[src/rtl/branch_resolve_unit_pkg.sv]
// Shared definitions for the branch resolve unit: BHT geometry, 2-bit counter
// encodings, the IF->EX tracking record and the saturating counter step.
package branch_resolve_unit_pkg;

  localparam int          DEF_BHT_IDX_W = 8;
  localparam logic [31:0] PC_INC        = 32'd4;

  typedef enum logic [1:0] {
    SNT = 2'b00,
    WNT = 2'b01,
    WT  = 2'b10,
    ST  = 2'b11
  } bht_cnt_e;

  typedef struct packed {
    logic        valid;
    logic        taken;
    logic [31:0] target;
  } track_t;

  function automatic bht_cnt_e cnt_update(input bht_cnt_e cnt, input logic taken);
    if (taken) return (cnt == ST)  ? ST  : bht_cnt_e'(cnt + 2'd1);
    else       return (cnt == SNT) ? SNT : bht_cnt_e'(cnt - 2'd1);
  endfunction

endpackage

[src/rtl/branch_resolve_unit_bht_2bit.sv]
// Branch history table of 2-bit saturating counters: combinational read port for
// IF, synchronous saturating update port for EX. No write-to-read bypass.
module bht_2bit
  import branch_resolve_unit_pkg::*;
#(
  parameter int IDX_W = DEF_BHT_IDX_W
) (
  input  logic             clk,
  input  logic             rst_n,
  input  logic [IDX_W-1:0] rd_idx,
  output logic [1:0]       rd_cnt,
  input  logic             wr_en,
  input  logic [IDX_W-1:0] wr_idx,
  input  logic             wr_taken
);

  localparam int ENTRIES = 1 << IDX_W;

  bht_cnt_e cnt_q [ENTRIES];

  assign rd_cnt = cnt_q[rd_idx];

  always_ff @(posedge clk) begin
    if (!rst_n) begin
      for (int i = 0; i < ENTRIES; i++) cnt_q[i] <= WNT;
    end else if (wr_en) begin
      cnt_q[wr_idx] <= cnt_update(cnt_q[wr_idx], wr_taken);
    end
  end

endmodule

[src/rtl/branch_resolve_unit.sv]
// Directional prediction in IF (BHT gating the BTB hit), a prediction tracking
// pipe to EX, and EX-stage resolution driving flush, BTB update and BHT training.
module branch_resolve_unit
  import branch_resolve_unit_pkg::*;
#(
  parameter int BHT_IDX_W  = DEF_BHT_IDX_W,
  parameter int PIPE_DEPTH = 2,
  parameter int CNT_W      = 32
) (
  input  logic             clk,
  input  logic             rst_n,
  input  logic [31:0]      pc_in,
  input  logic             if_valid,
  input  logic             btb_hit,
  input  logic [31:0]      btb_target,
  input  logic             stall,
  input  logic             ex_valid,
  input  logic             ex_is_branch,
  input  logic             ex_taken,
  input  logic [31:0]      ex_target,
  input  logic [31:0]      ex_pc,
  output logic [31:0]      next_pc,
  output logic             pred_taken,
  output logic             flush,
  output logic [31:0]      redirect_pc,
  output logic             br_update,
  output logic [31:0]      pc_ex,
  output logic [31:0]      target_pc,
  output logic [CNT_W-1:0] br_count,
  output logic [CNT_W-1:0] mispred_count
);

  logic [1:0] bht_rd_cnt;
  logic       bht_wr_en;
  track_t     track_p [PIPE_DEPTH];
  track_t     ex_trk;
  logic       checked;
  logic       mispredict;

  bht_2bit #(.IDX_W(BHT_IDX_W)) u_bht (
    .clk      (clk),
    .rst_n    (rst_n),
    .rd_idx   (pc_in[BHT_IDX_W+1:2]),
    .rd_cnt   (bht_rd_cnt),
    .wr_en    (bht_wr_en),
    .wr_idx   (ex_pc[BHT_IDX_W+1:2]),
    .wr_taken (ex_taken)
  );

  // IF: BHT direction gates the BTB hit
  assign pred_taken = if_valid & btb_hit & bht_rd_cnt[1];
  assign next_pc    = pred_taken ? btb_target : pc_in + PC_INC;

  // tracking pipe: flush wins over stall, reset only clears valids
  always_ff @(posedge clk) begin
    if (!rst_n || flush) begin
      for (int i = 0; i < PIPE_DEPTH; i++) track_p[i].valid <= 1'b0;
    end else if (!stall) begin
      track_p[0] <= '{valid: if_valid, taken: pred_taken, target: btb_target};
      for (int i = 1; i < PIPE_DEPTH; i++) track_p[i] <= track_p[i-1];
    end
  end

  assign ex_trk = track_p[PIPE_DEPTH-1];

  // EX: compare tracked prediction with resolved outcome
  always_comb begin
    checked    = rst_n & ex_valid & ex_trk.valid;
    mispredict = 1'b0;
    if (checked) begin
      if (ex_is_branch) begin
        mispredict = (ex_taken != ex_trk.taken) |
                     (ex_taken & ex_trk.taken & (ex_target != ex_trk.target));
      end else begin
        mispredict = ex_trk.taken;
      end
    end
  end

  assign flush       = mispredict;
  assign redirect_pc = (ex_is_branch & ex_taken) ? ex_target : ex_pc + PC_INC;
  assign br_update   = checked & ex_is_branch & ex_taken & (ex_pc[1:0] == 2'b00) & ~stall;
  assign bht_wr_en   = checked & ex_is_branch & ~stall;
  assign pc_ex       = ex_pc;
  assign target_pc   = ex_target;

  // saturating performance counters, frozen while stalled
  always_ff @(posedge clk) begin
    if (!rst_n) begin
      br_count      <= '0;
      mispred_count <= '0;
    end else if (!stall) begin
      if (checked && ex_is_branch && !(&br_count)) br_count <= br_count + CNT_W'(1);
      if (mispredict && !(&mispred_count))       mispred_count <= mispred_count + CNT_W'(1);
    end
  end

endmodule

[config.mk]
export PLATFORM = asap7
export DESIGN_NAME = branch_resolve_unit
export DESIGN_NICKNAME = d
export VERILOG_FILES = /design/src/rtl/branch_resolve_unit_pkg.sv /design/src/rtl/branch_resolve_unit_bht_2bit.sv /design/src/rtl/branch_resolve_unit.sv
export SDC_FILE = /design/constraint.sdc
export NUM_CORES = 1
export LEC_CHECK = 0
export BUFFER_PORTS_ARGS = -buffer_cell BUFx2_ASAP7_75t_R
export CORE_MARGIN = 3
export CORE_UTILIZATION = 60
export CORNER = WC
export DETAILED_ROUTE_END_ITERATION = 12
export GPL_TIMING_DRIVEN = 1
export MAX_ROUTING_LAYER = M5
export PLACE_DENSITY = 0.81
export SYNTH_ARGS = -nofsm -noshare
export SYNTH_HDL_FRONTEND = slang
export SYNTH_SLANG_ARGS = --single-unit
[constraint.sdc]
# times in ps, capacitances in fF
create_clock -name clk -period 1095 [get_ports clk]
set_input_delay 109.5 -clock clk [delete_from_list [all_inputs] [get_ports clk]]
set_output_delay 109.5 -clock clk [all_outputs]
set_load 2 [all_outputs]
==> results summary, run 1 <==
The number of buffers inserted to repair setup after CTS is 0. 331 I/O pins were placed. TritonCTS built the clock tree. The number of search-and-repair iterations in the first detailed-routing pass is 4. Of the total power, combinational logic draws 16.5%. The number of nets in the synthesized netlist is 5223. The number of logic stages on the critical path including buffering came out at 12. Setup repair after global routing left no endpoint under its margin.

The final clock period utilization by the worst path came out at 91.8%. Along the worst path, the maximum fanout reaches 51. The overall die area is 1340 µm². The startpoint type of the worst setup path is a primary input. The maximum number of pins on one net before global-route repair came out at 109. The root cell of the clock tree is BUFx8.

By instance count, the cell type seen most on the critical path is BUFx2. Clock-pin slew was measured on the worst setup and hold paths at 25 ps. The chip height came out at 36.5 µm. The run finished with clean final reports. The highest attainable clock frequency is 994 MHz. After floorplanning, the core was divided into 112 placement rows.

For this run, design rule violations remaining after detail routing come to 0. After synthesis, the mean cell area works out to 0.110 µm². Summing over every cut layer, the via total after detailed routing is 44359. In this design, the largest share of critical-path delay is due to buffers and inverters.

The setup slack of the most critical reg-to-reg path is 368 ps. The end-of-flow core utilization is 63.1%. The effective utilization at floorplan is 60.7%. The fraction of final layout cells sized beyond drive strength 1 came out at 27.7%. The cell area after technology mapping came out at 560 µm². The distinct cell type count of the synthesized netlist is 37. The number of hold-repair buffers added at the cts stage is 0.

The number of synthesized register bits came out at 644. The length of routed wiring on M2 is 5430 µm. After synthesis, the cell types taking the most area are DFFHQNx1, NAND2x1, AND3x1. The overall overflow remaining after global route is 0. The multi-input logic area came out at 296 µm².

The average routed wire per standard cell came out at 2.89 µm. The global routing stage identified its most utilized layer as M2. The layout has 4966 filler cells. The detailed placer's ending HPWL is 11000 µm. The diode insertion count for antenna repair came out at 0.

The sequential share of power came out at 48.4%. The maximum level of the CTS H-tree came out at 2. The synthesis-to-finish area growth came out at 4.08%. The fraction of synthesis flops using an asynchronous set or reset pin is 0%. The arrival time at the worst endpoint came out at 896 ps. The share of the synthesized area in the top cell type came out at 33.6%. The capturing element type of the critical path is an output port.

The M2 track utilization from global routing came out at 31.1%. The power per cell area is 2030 nW/µm². The worst register-to-register path has a depth of 9. Buffers inserted during clock tree synthesis total 37.

The post-route clock skew is 14.7 ps. The global routing usage on M4 is 4.52%. The signal on the critical path passes through BUFx8, INVx1, OA211x2, OR3x1, AO33x2, OR4x1, AND4x1, AO221x2, BUFx2, AND3x1, AO21x1, BUFx2.

On the worst path, the slowest cell contributes a delay of 116 ps. The kind of path behind the tightest hold check is primary input to flop. The core footprint came out at 923 µm². Detailed routing placed a total of 2490 µm of wire on M4. The average vias per placed instance is 8.21. For the worst-skew pair, the clock arrives at the later sink with an insertion delay of 137 ps. The switching power of the nets came out at 316 µW.

Of the total power, the share spent switching nets is 26.7%. The internal portion of the total power is 860 µW. The part of the total power dissipated in the clock network is 35.1%.

The required time at the worst-slack endpoint is 986 ps. The overall global routing resource usage is 17.2%. The number of violations reported at the end of detailed-routing iteration 0 came out at 1660. Gates resized during post-CTS repair numbered 0.

In this run the critical register-to-register path is launched from track_p[0][67]$_SDFFCE_PN0P_. The final estimated routing congestion in global placement is 0.752. The M3 layer usage reported by global route is 25.7%.

The final setup violation count came out at 0. The via count of the first global-routing pass is 37228. The clock net in this run drives a total of 644 sinks.

The slowest stage of the critical path is the INVx1 cell. The slew at the pin closest to its max-slew limit is 271 ps. The total number of yosys warnings is 1. The count of final hold-check violations is 0. The worst setup path is of the primary input to output port kind.

The combined flip-flop and latch cell area is 188 µm². The die span in x came out at 36.5 µm. The number of nets in the layout is 5236.

The placed cell count is 5342. The critical path buffer and inverter count came out at 4. Buffers placed on the I/O ports in this run total 330. The worst IR drop on VDD came out at 1.25 mV. The sum of negative setup slack is 0 ps.

The wire length of the first global-routing pass came out at 22400 µm. The final wirelength came out at 15600 µm. The count of nets left with antenna violations once routing finished came out at 0.

In this run the tightest slew margin relative to its limit is 15.2%. The max capacitance violation total is 0. The post-route non-filler standard cell count came out at 5404. The final number of max-transition violations came out at 0. Following the worst setup path forward leads to its endpoint at next_pc[27]. In this run the static leakage power is 7.46 µW. Leaving out fill and tap cells, the most frequent cell in the layout is INVx1. In this run the deepest clock path goes through 3 buffers.

The synthesized design spends more area on one cell type than any other, namely DFFHQNx1. Subtracting the final worst setup slack from the clock period gives 1006 ps. The critical register-to-register path endpoint is u_bht.cnt_q[251][0]$_SDFFCE_PN1P_.

The top cell types in the final layout, fill and taps aside, are INVx1, NAND2x1, AND3x1. The sequential element share of the synthesized area came out at 33.6%. The most used flip-flop cell after synthesis is DFFHQNx1.

Wire segments on M3 add up to 7150 µm in the final route. In this run the worst setup path begins at pc_in[2]. Synthesis handed over a netlist of 5087 instances.
==> layout make-up <==
type | instances | area share [%]
tap | 281 | 1.41
inverter | 972 | 7.31
sequential | 644 | 32.2
clock inverter | 6 | 0.0876
timing repair buffer | 413 | 5.59
clock buffer | 56 | 2.52
multi-input combinational | 3032 | 50.8
==> worst min-delay path by stage <==
stage                                  start                  endpoint  slack, ps  cells after the start
finish                        btb_target[17]  track_p[0][17]$_DFFE_PP_          7                      2
global route                   btb_target[2]   track_p[0][2]$_DFFE_PP_        0.5                      2
CTS                           btb_target[17]  track_p[0][17]$_DFFE_PP_          3                      2
detailed placement  track_p[0][41]$_DFFE_PP_  track_p[0][41]$_DFFE_PP_         81                      1
global placement    track_p[0][41]$_DFFE_PP_  track_p[0][41]$_DFFE_PP_         80                      1
floorplan           track_p[0][42]$_DFFE_PP_  track_p[0][42]$_DFFE_PP_         79                      1
==> cells in the mapped netlist (3+ instances only) <==
cell      instances
AND2x2          100
AOI21x1          42
OR4x1            34
OAI21x1          21
AO21x1          384
DFFHQNx1        644
BUFx6f            5
AND4x1           28
OR2x2            19
NAND3x1           8
OA21x2          277
NOR3x1            3
OR5x1            13
OA33x2           48
BUFx2           380
OA211x2         381
AO32x1            3
BUFx3            52
OR3x1           111
INVx1           970
AND3x1          686
NAND2x1         695
NOR2x1           46
AO33x2           12
XOR2x2           60
AND5x1           15
XNOR2x2          36
==> metrics by stage <==
step                      hold slack [ps]  setup WS, ps  area [µm²]  total power, µW
after global routing                0.473          81.2         583             1200
after global placement               80.5           129         567              782
final                                7.35          89.4         583             1180
after CTS                            3.01           115         583             1180
after detailed placement             81.2           116         567              783
after floorplan                      78.6           303         560              747
==> per-layer routing <==
layer	share of wire, %	up-vias
M5	3.6	0
M6	0	0
M2	35	23301
M7	0	-
M4	16	415
M1	-	16666
M3	46	3977
==> worst register-to-register path, stage delays in order, from the launching register on <==
cell and delay [ps]:
DFFHQNx1 83, INVx1 24, AND5x1 87, BUFx5 83, AND4x1 181, BUFx2 112, NAND2x1 50, AND3x1 37
INVx1 13, OA21x2 31
==> state kept, by name (all words and copies together) (netlist names) <==
register and cells:
br_count 32, mispred_count 32, track_p 68, u_bht.cnt_q 512
==> logic make-up (layout without fill, tap and decap cells) <==
logic type,after synthesis,in the layout,share of synthesized area [%]
DFF,644,644,33.6
xor gates and xnor gates,97,97,2.78
adders and majority gates,2,2,0.0469
and+or+nand+nor,1759,1759,28.0
buffers and inverters,1411,1447,13.5
AOI/OAI and AO/OA,1174,1174,22.1
==> power by group through the flow <==
stage / logic [µW] / clock network, µW / registers [µW]
3_5_place_dp: 192 / 0 / 591
5_1_grt: 201 / 429 / 573
3_3_place_gp: 191 / 0 / 591
6_report: 196 / 415 / 573
4_1_cts: 193 / 414 / 573
2_1_floorplan: 157 / 0 / 590
Note: power is estimated with default switching activity, not from simulation.
==> run 2, diff against run 1 <==
--- a/config.mk
+++ b/config.mk
@@ -14,4 +14,5 @@
 export MAX_ROUTING_LAYER = M5
 export PLACE_DENSITY = 0.81
+export REMOVE_ABC_BUFFERS = 1
 export SYNTH_ARGS = -nofsm -noshare
 export SYNTH_HDL_FRONTEND = slang
==> constraint.sdc (replaced) <==
# times in ps, capacitances in fF
create_clock -name clk -period 1095 [get_ports clk]
set_input_delay 109.5 -clock clk [delete_from_list [all_inputs] [get_ports clk]]
set_output_delay 109.5 -clock clk [all_outputs]
set_load 10 [all_outputs]
==> run 2 against run 1 <==
Effect of this change:
- fmax shrank 2.1%
- sequential cell count unchanged
- worst hold slack improved by 1.2 ps
- register-to-register slack worse by 62 ps
- via count is 2.3% higher
- clock skew grew 2.4 ps
- cell count rose by 0.80%
- critical endpoint is now next_pc[4]
- critical path type unchanged
- setup slack worse by 21 ps
- sequential share of layout area fell by 0.28 points
- first-iteration DRC count shrank 11%
==> results summary, run 2 (synthesized netlist as in run 1, its figures left out) <==
The post-route clock skew is 17.1 ps. TritonCTS built the clock tree. The clock reaches the later pin of the worst-skew pair after 142 ps. The count of final hold-check violations was 0. The die span in x came out at 36.5 µm. The critical path buffer and inverter count came out at 4. The synthesis-to-finish area growth came out at 4.98%. The post-route non-filler standard cell count is 5447. The maximum fanout along the worst path is 56. The wire length of the first global-routing pass came out at 23000 µm. The library cell used most frequently in the layout, excluding fill and tap cells, is INVx1.

Traced cell by cell, the critical path runs through BUFx8, BUFx5, NAND2x1, OA211x2, OR3x1, AO33x2, OR4x1, AND4x1, AO221x2, BUFx2, AND3x1, AO21x1, BUFx2. The number of clock sinks came out at 644. The worst hold path begins at btb_target[9]. The diode insertion count for antenna repair is 0.

The number of buffers added by the clock tree synthesis step came out at 38. Leaving out fill and tap cells, the most frequent cells in the layout are INVx1, NAND2x1, AND3x1. The highest attainable clock frequency came out at 974 MHz. The register containing the most flip-flops in the final layout is u_bht.cnt_q. The clock transition at the register clock pins on the worst setup and hold paths after CTS came out at 24 ps. The root buffer cell chosen for the clock tree is BUFx8. The average vias per placed instance is 8.33. The path class of the tightest hold or removal check is primary input to flop. The worst register-to-register path begins at track_p[0][67]$_SDFFCE_PN0P_. At the end of routability-driven placement, the weighted congestion stood at 0.707. The fraction of final layout cells sized beyond drive strength 1 came out at 28.3%. The count of cells resized by post-cts repair is 0.

The maximum number of buffers from clock root to sink came out at 3. The maximum number of pins on one net before global-route repair is 104. The delay of the slowest cell on the worst path came out at 106 ps. The number of violations reported at the end of detailed-routing iteration 0 is 1484. The chip height came out at 36.5 µm. The DRC violation count after routing came out at 0. The worst IR drop on VDD is 1.11 mV.

On the critical path, the stage with the largest delay is an instance of BUFx5. The number of top-level pins came out at 331. The final setup violation count is 0.

The core footprint is 923 µm². Before antenna repair, the detailed router went through 5 iterations. The cell type group with the largest total delay on the critical path is buffers and inverters.

The maximum level of the CTS H-tree is 2. STA classifies the critical path startpoint as a primary input. The slew at the pin closest to its max-slew limit is 310 ps. The placed cell count came out at 5361. The worst hold slack is 8.59 ps. The clock period minus worst slack came out at 1027 ps. The length of routed M4 wiring came out at 2460 µm. The overall die area is 1340 µm². The average routed wire per standard cell is 2.98 µm. The slack of the critical path came out at 68.1 ps. The via count of the first global-routing pass came out at 37528. The capturing element type of the critical path is an output port. The number of fillers in the final layout came out at 4923. The number of nets in the layout is 5273. The count of buffers added on input and output ports is 330.

The effective utilization at floorplan is 60.7%. By instance count, the cell type seen most on the critical path is BUFx2. The routed via count is 45390.

Dividing total power by cell area gives a power density of 2140 nW/µm². The final clock period utilization by the worst path is 93.8%. Headroom to the max-slew limit came out at 3.02%. The final number of max-transition violations was 0.

The max capacitance violation total came out at 0. The run finished with clean final reports. The floorplan has 112 rows. The overall global routing resource usage is 17.7%. The antenna violation net count after detailed routing is 0. Setup repair after global routing left no endpoint under its margin. The overall overflow remaining after global route is 0. The leakage power figure came out at 7.54 µW. The detailed placer's ending HPWL is 11500 µm. The number of flip-flops in the largest register came out at 512. The arrival time at the worst endpoint is 917 ps. The critical path is of the primary input to output port type. Tracing the worst setup path back leads to its startpoint at pc_in[2]. Prior to clock tree synthesis, the placed netlist has a worst setup slack of 100 ps. The final wirelength is 16200 µm. The total length of routed M3 wires came out at 7780 µm.

The length of routed wiring on M2 came out at 5590 µm. For the worst setup path, the data required time is 986 ps. In the final layout, the registers with the most flip-flops are u_bht.cnt_q x512, track_p x68.
run 2: final cells by class:
type	count	area (µm²)	share of cell area (%)
well taps	281	8.19	1.39
multi-input cells	3032	296	50.4
repair buffers	449	34.8	5.92
flip-flops and latches	644	188	32.0
clock inverters	12	1.63	0.278
inverters	972	42.6	7.25
clock buffers	57	16.4	2.80
run 2: path summary, 6_finish.rpt:
kind / to / slack [ps] / depth (start not counted)
worst max-delay path: next_pc[4] / 68 / 13
worst max register to register: u_bht.cnt_q[192][0]$_SDFFCE_PN1P_ / 306 / 9
worst min register to register: track_p[0][58]$_DFFE_PP_ / 81 / 1
worst min-delay path: track_p[0][9]$_DFFE_PP_ / 9 / 2
run 2: per-layer routing:
layer | vias up | GRT usage, % | share of wire (%)
M3 | 4047 | 28.0 | 48
M7 | - | - | 0
M2 | 24241 | 31.8 | 34
M4 | 357 | 3.72 | 15
M6 | 0 | - | 0
M5 | 0 | 2.19 | 2.6
M1 | 16745 | - | -
run 2: metrics by stage:
stage	util, %	cell area (µm²)	setup TNS [ps]	power [µW]
2_1_floorplan	-	526	-38292	717
3_3_place_gp	61.6	568	0	809
3_5_place_dp	61.6	568	0	809
4_1_cts	63.6	587	0	1250
5_1_grt	63.7	588	0	1280
6_report	63.7	588	0	1260
run 2: power breakdown:
part | switching [µW] | internal [µW] | total (µW)
clock network | 205 | 256 | 461
logic | 142 | 75.7 | 223
registers | 8.38 | 562 | 573
run 2: timing repair:
item / CTS / global route
hold endpoints to repair: 10 / 7
hold buffers: 10 / 7
setup buffers: 0 / 0
==> run 3, diff against run 2 <==
- PLACE_DENSITY: 0.81 -> 0.82
==> run 3 against run 2 <==
Effect of this change:
- fmax shrank 3.9%
- setup slack got worse by 41 ps
- clock skew rose by 2.5 ps
- core utilization decreased by 0.34 points
- largest cell class unchanged
- highest routed layer unchanged
==> results summary, run 3 (synthesized netlist as in run 1, its figures left out) <==
The run finished with clean final reports. The effective utilization at floorplan is 60.7%. The maximum number of buffers from clock root to sink is 3. After the flow finishes, the layout carries non-filler instances totaling 5416. The tightest slew margin relative to the limit came out at 3.12%. For this run, the post-layout net count is 5244. Global routing used 17.6% of the available tracks across all layers.

The via count of the first global-routing pass is 37637. The wire length of the first global-routing pass is 22900 µm. Pin placement for this block handled 331 I/O pins. Setup repair after global routing left no endpoint under its margin. The timing endpoint of the critical path is next_pc[23]. The core footprint came out at 923 µm². The average routed wire per standard cell is 2.96 µm. The number of violations reported at the end of detailed-routing iteration 0 came out at 1437. The overall die area is 1340 µm².

The slew at the pin closest to its max-slew limit is 310 ps. The number of clock sinks is 644. The register containing the most flip-flops in the final layout is u_bht.cnt_q. The first detailed-routing pass took 5 iterations.

The antenna violation net count after detailed routing came out at 0. STA classifies the critical path startpoint as a primary input. The maximum fanout along the worst path came out at 78. The worst IR drop on VDD came out at 1.56 mV.

Counting stages on the worst path, the most repeated cell is BUFx2. The number of flip-flops in the largest register is 512. The clock period minus worst slack came out at 1068 ps. The synthesis-to-finish area growth is 4.42%. The number of gates resized after CTS was 0. The maximum level of the CTS H-tree came out at 2. The max capacitance violation total is 0.

In this run the critical register-to-register path is launched from track_p[0][67]$_SDFFCE_PN0P_. The root cell of the clock tree is BUFx8. The placed cell count is 5346. The die span in x is 36.5 µm.

The library cells used most frequently in the layout, excluding fill and tap cells, are INVx1, NAND2x1, AND3x1. The detailed router placed 44960 vias in this run. The critical path goes through BUFx4, BUFx5, OA211x2, OR3x1, AO33x2, OR4x1, AND4x1, AO221x2, NAND2x1, BUFx2, OA21x2, BUFx2. The worst register-to-register path ends at u_bht.cnt_q[76][0]$_SDFFCE_PN1P_. The clock network latency to the later pin of the worst-skew pair is 144 ps. The end-of-flow core utilization came out at 63.3%. The final estimated routing congestion in global placement is 0.698. The CTS tree is built. Data on the critical path is required at its endpoint by 986 ps. The die is 36.5 µm tall. The clock transition at the register clock pins on the worst setup and hold paths after CTS is 27 ps.

The diode insertion count for antenna repair is 0. The count of final hold-check violations came out at 0. The power per cell area came out at 2110 nW/µm². The final critical path takes up 97.6% of the cycle. The detailed placer's ending HPWL is 11400 µm. For this run, design rule violations remaining after detail routing come to 0. STA classifies the critical path endpoint as an output port.

The number of rows created at floorplan came out at 112. Across the routed clock network, the largest skew measured is 19.6 ps. The delay of the slowest cell on the worst path came out at 127 ps. Measured in cells, the most critical reg-to-reg path has a length of 9. The final setup violation count came out at 0. The maximum number of pins on one net before global-route repair is 102. The setup path with the least slack is of type primary input to output port. Derived from the worst setup path, the maximum achievable clock frequency is 936 MHz.

The library cell used most frequently in the layout, excluding fill and tap cells, is INVx1. In the final layout, the share of cells above drive strength 1 is 27.8%. Across all register-to-register paths, the minimum setup slack is 317 ps. The number of buffers added by the clock tree synthesis step is 37.

The average vias per placed instance is 8.30. The slowest stage of the critical path is the OA211x2 cell. The overall overflow remaining after global route came out at 0. The final number of max-transition violations was 0.

Input and output buffers added on the ports amount to 330. The number of fillers in the final layout came out at 4949. In the final layout, the registers with the most flip-flops are u_bht.cnt_q x512, track_p x68. The leakage power figure came out at 7.49 µW. Data on the critical path arrives at its endpoint at 959 ps.

The tightest min-delay check is of the primary input to flop type. In this run the worst setup path begins at pc_in[3]. The final wirelength is 16100 µm.
==> run 3: cell types whose count changed in the layout (fill, tap and decap cells not counted), moves of 2 or more <==
| cell | before | now |
|---|---|---|
| BUFx2 | 408 | 377 |
| BUFx10 | 2 | 4 |
| INVx5 | 2 | 0 |
| BUFx4f | 4 | 8 |
| BUFx24 | 8 | 5 |
| BUFx6f | 11 | 13 |
==> run 3: worst max-delay path, delay by kind of cell <==
kind | cells | cell delay (ps)
AND/OR/NAND/NOR | 4 | 210
buffers and inverters | 4 | 256
AO/OA/AOI/OAI | 4 | 296
==> run 3: timing repair <==
item,4_1_cts,5_1_grt
endpoints found under the hold margin,2,2
hold buffers,2,2
setup buffers,0,0
==> run 3: report_power, final <==
group | total [µW] | switching, µW | internal, µW | leakage, µW
Combinational | 220 | 140 | 74.6 | 5.27
Clock | 442 | 199 | 242 | 0.353
Sequential | 572 | 8.09 | 562 | 1.87
Total | 1230 | 348 | 879 | 7.49
==> run 3: worst min path at each step <==
stage / slack (ps) / cells past startpoint / to / start
after floorplan: 79 / 1 / track_p[0][34]$_DFFE_PP_ / track_p[0][34]$_DFFE_PP_
after global placement: 80 / 1 / track_p[0][38]$_DFFE_PP_ / track_p[0][38]$_DFFE_PP_
after detailed placement: 81 / 1 / track_p[0][36]$_DFFE_PP_ / track_p[0][36]$_DFFE_PP_
after CTS: 0.5 / 2 / track_p[0][13]$_DFFE_PP_ / btb_target[13]
after global routing: 0.5 / 2 / track_p[0][13]$_DFFE_PP_ / btb_target[13]
final: 6 / 2 / track_p[0][14]$_DFFE_PP_ / btb_target[14]
==> run 3: layout make-up <==
type	instances	area [µm²]	area share (%)
tap	281	8.19	1.40
multi-input combinational	3032	296	50.7
clock buffer	59	15.9	2.73
inverter	972	42.6	7.29
clock inverter	7	0.919	0.157
timing repair buffer	421	32.8	5.62
sequential	644	188	32.1
==> run 3: metrics by stage <==
step           hold WS, ps  cell area, µm²  TNS (ps)  total power (µW)  setup WS [ps]
6_report              5.96             584         0              1230           26.8
2_1_floorplan         78.6             526    -38292               717          -97.9
3_5_place_dp          81.1             567         0               808           95.5
4_1_cts              0.452             584         0              1230           93.7
3_3_place_gp          80.1             567         0               807           97.9
5_1_grt              0.511             584         0              1250           40.6
==> run 3: per-layer routing <==
layer	vias up	wire length [µm]	global-route usage, %
M3	3968	7640	27.6
M2	23975	5440	31.5
M1	16686	-	-
M7	-	0	-
M4	331	2540	4.07
M5	0	440	2.36
M6	0	0	-
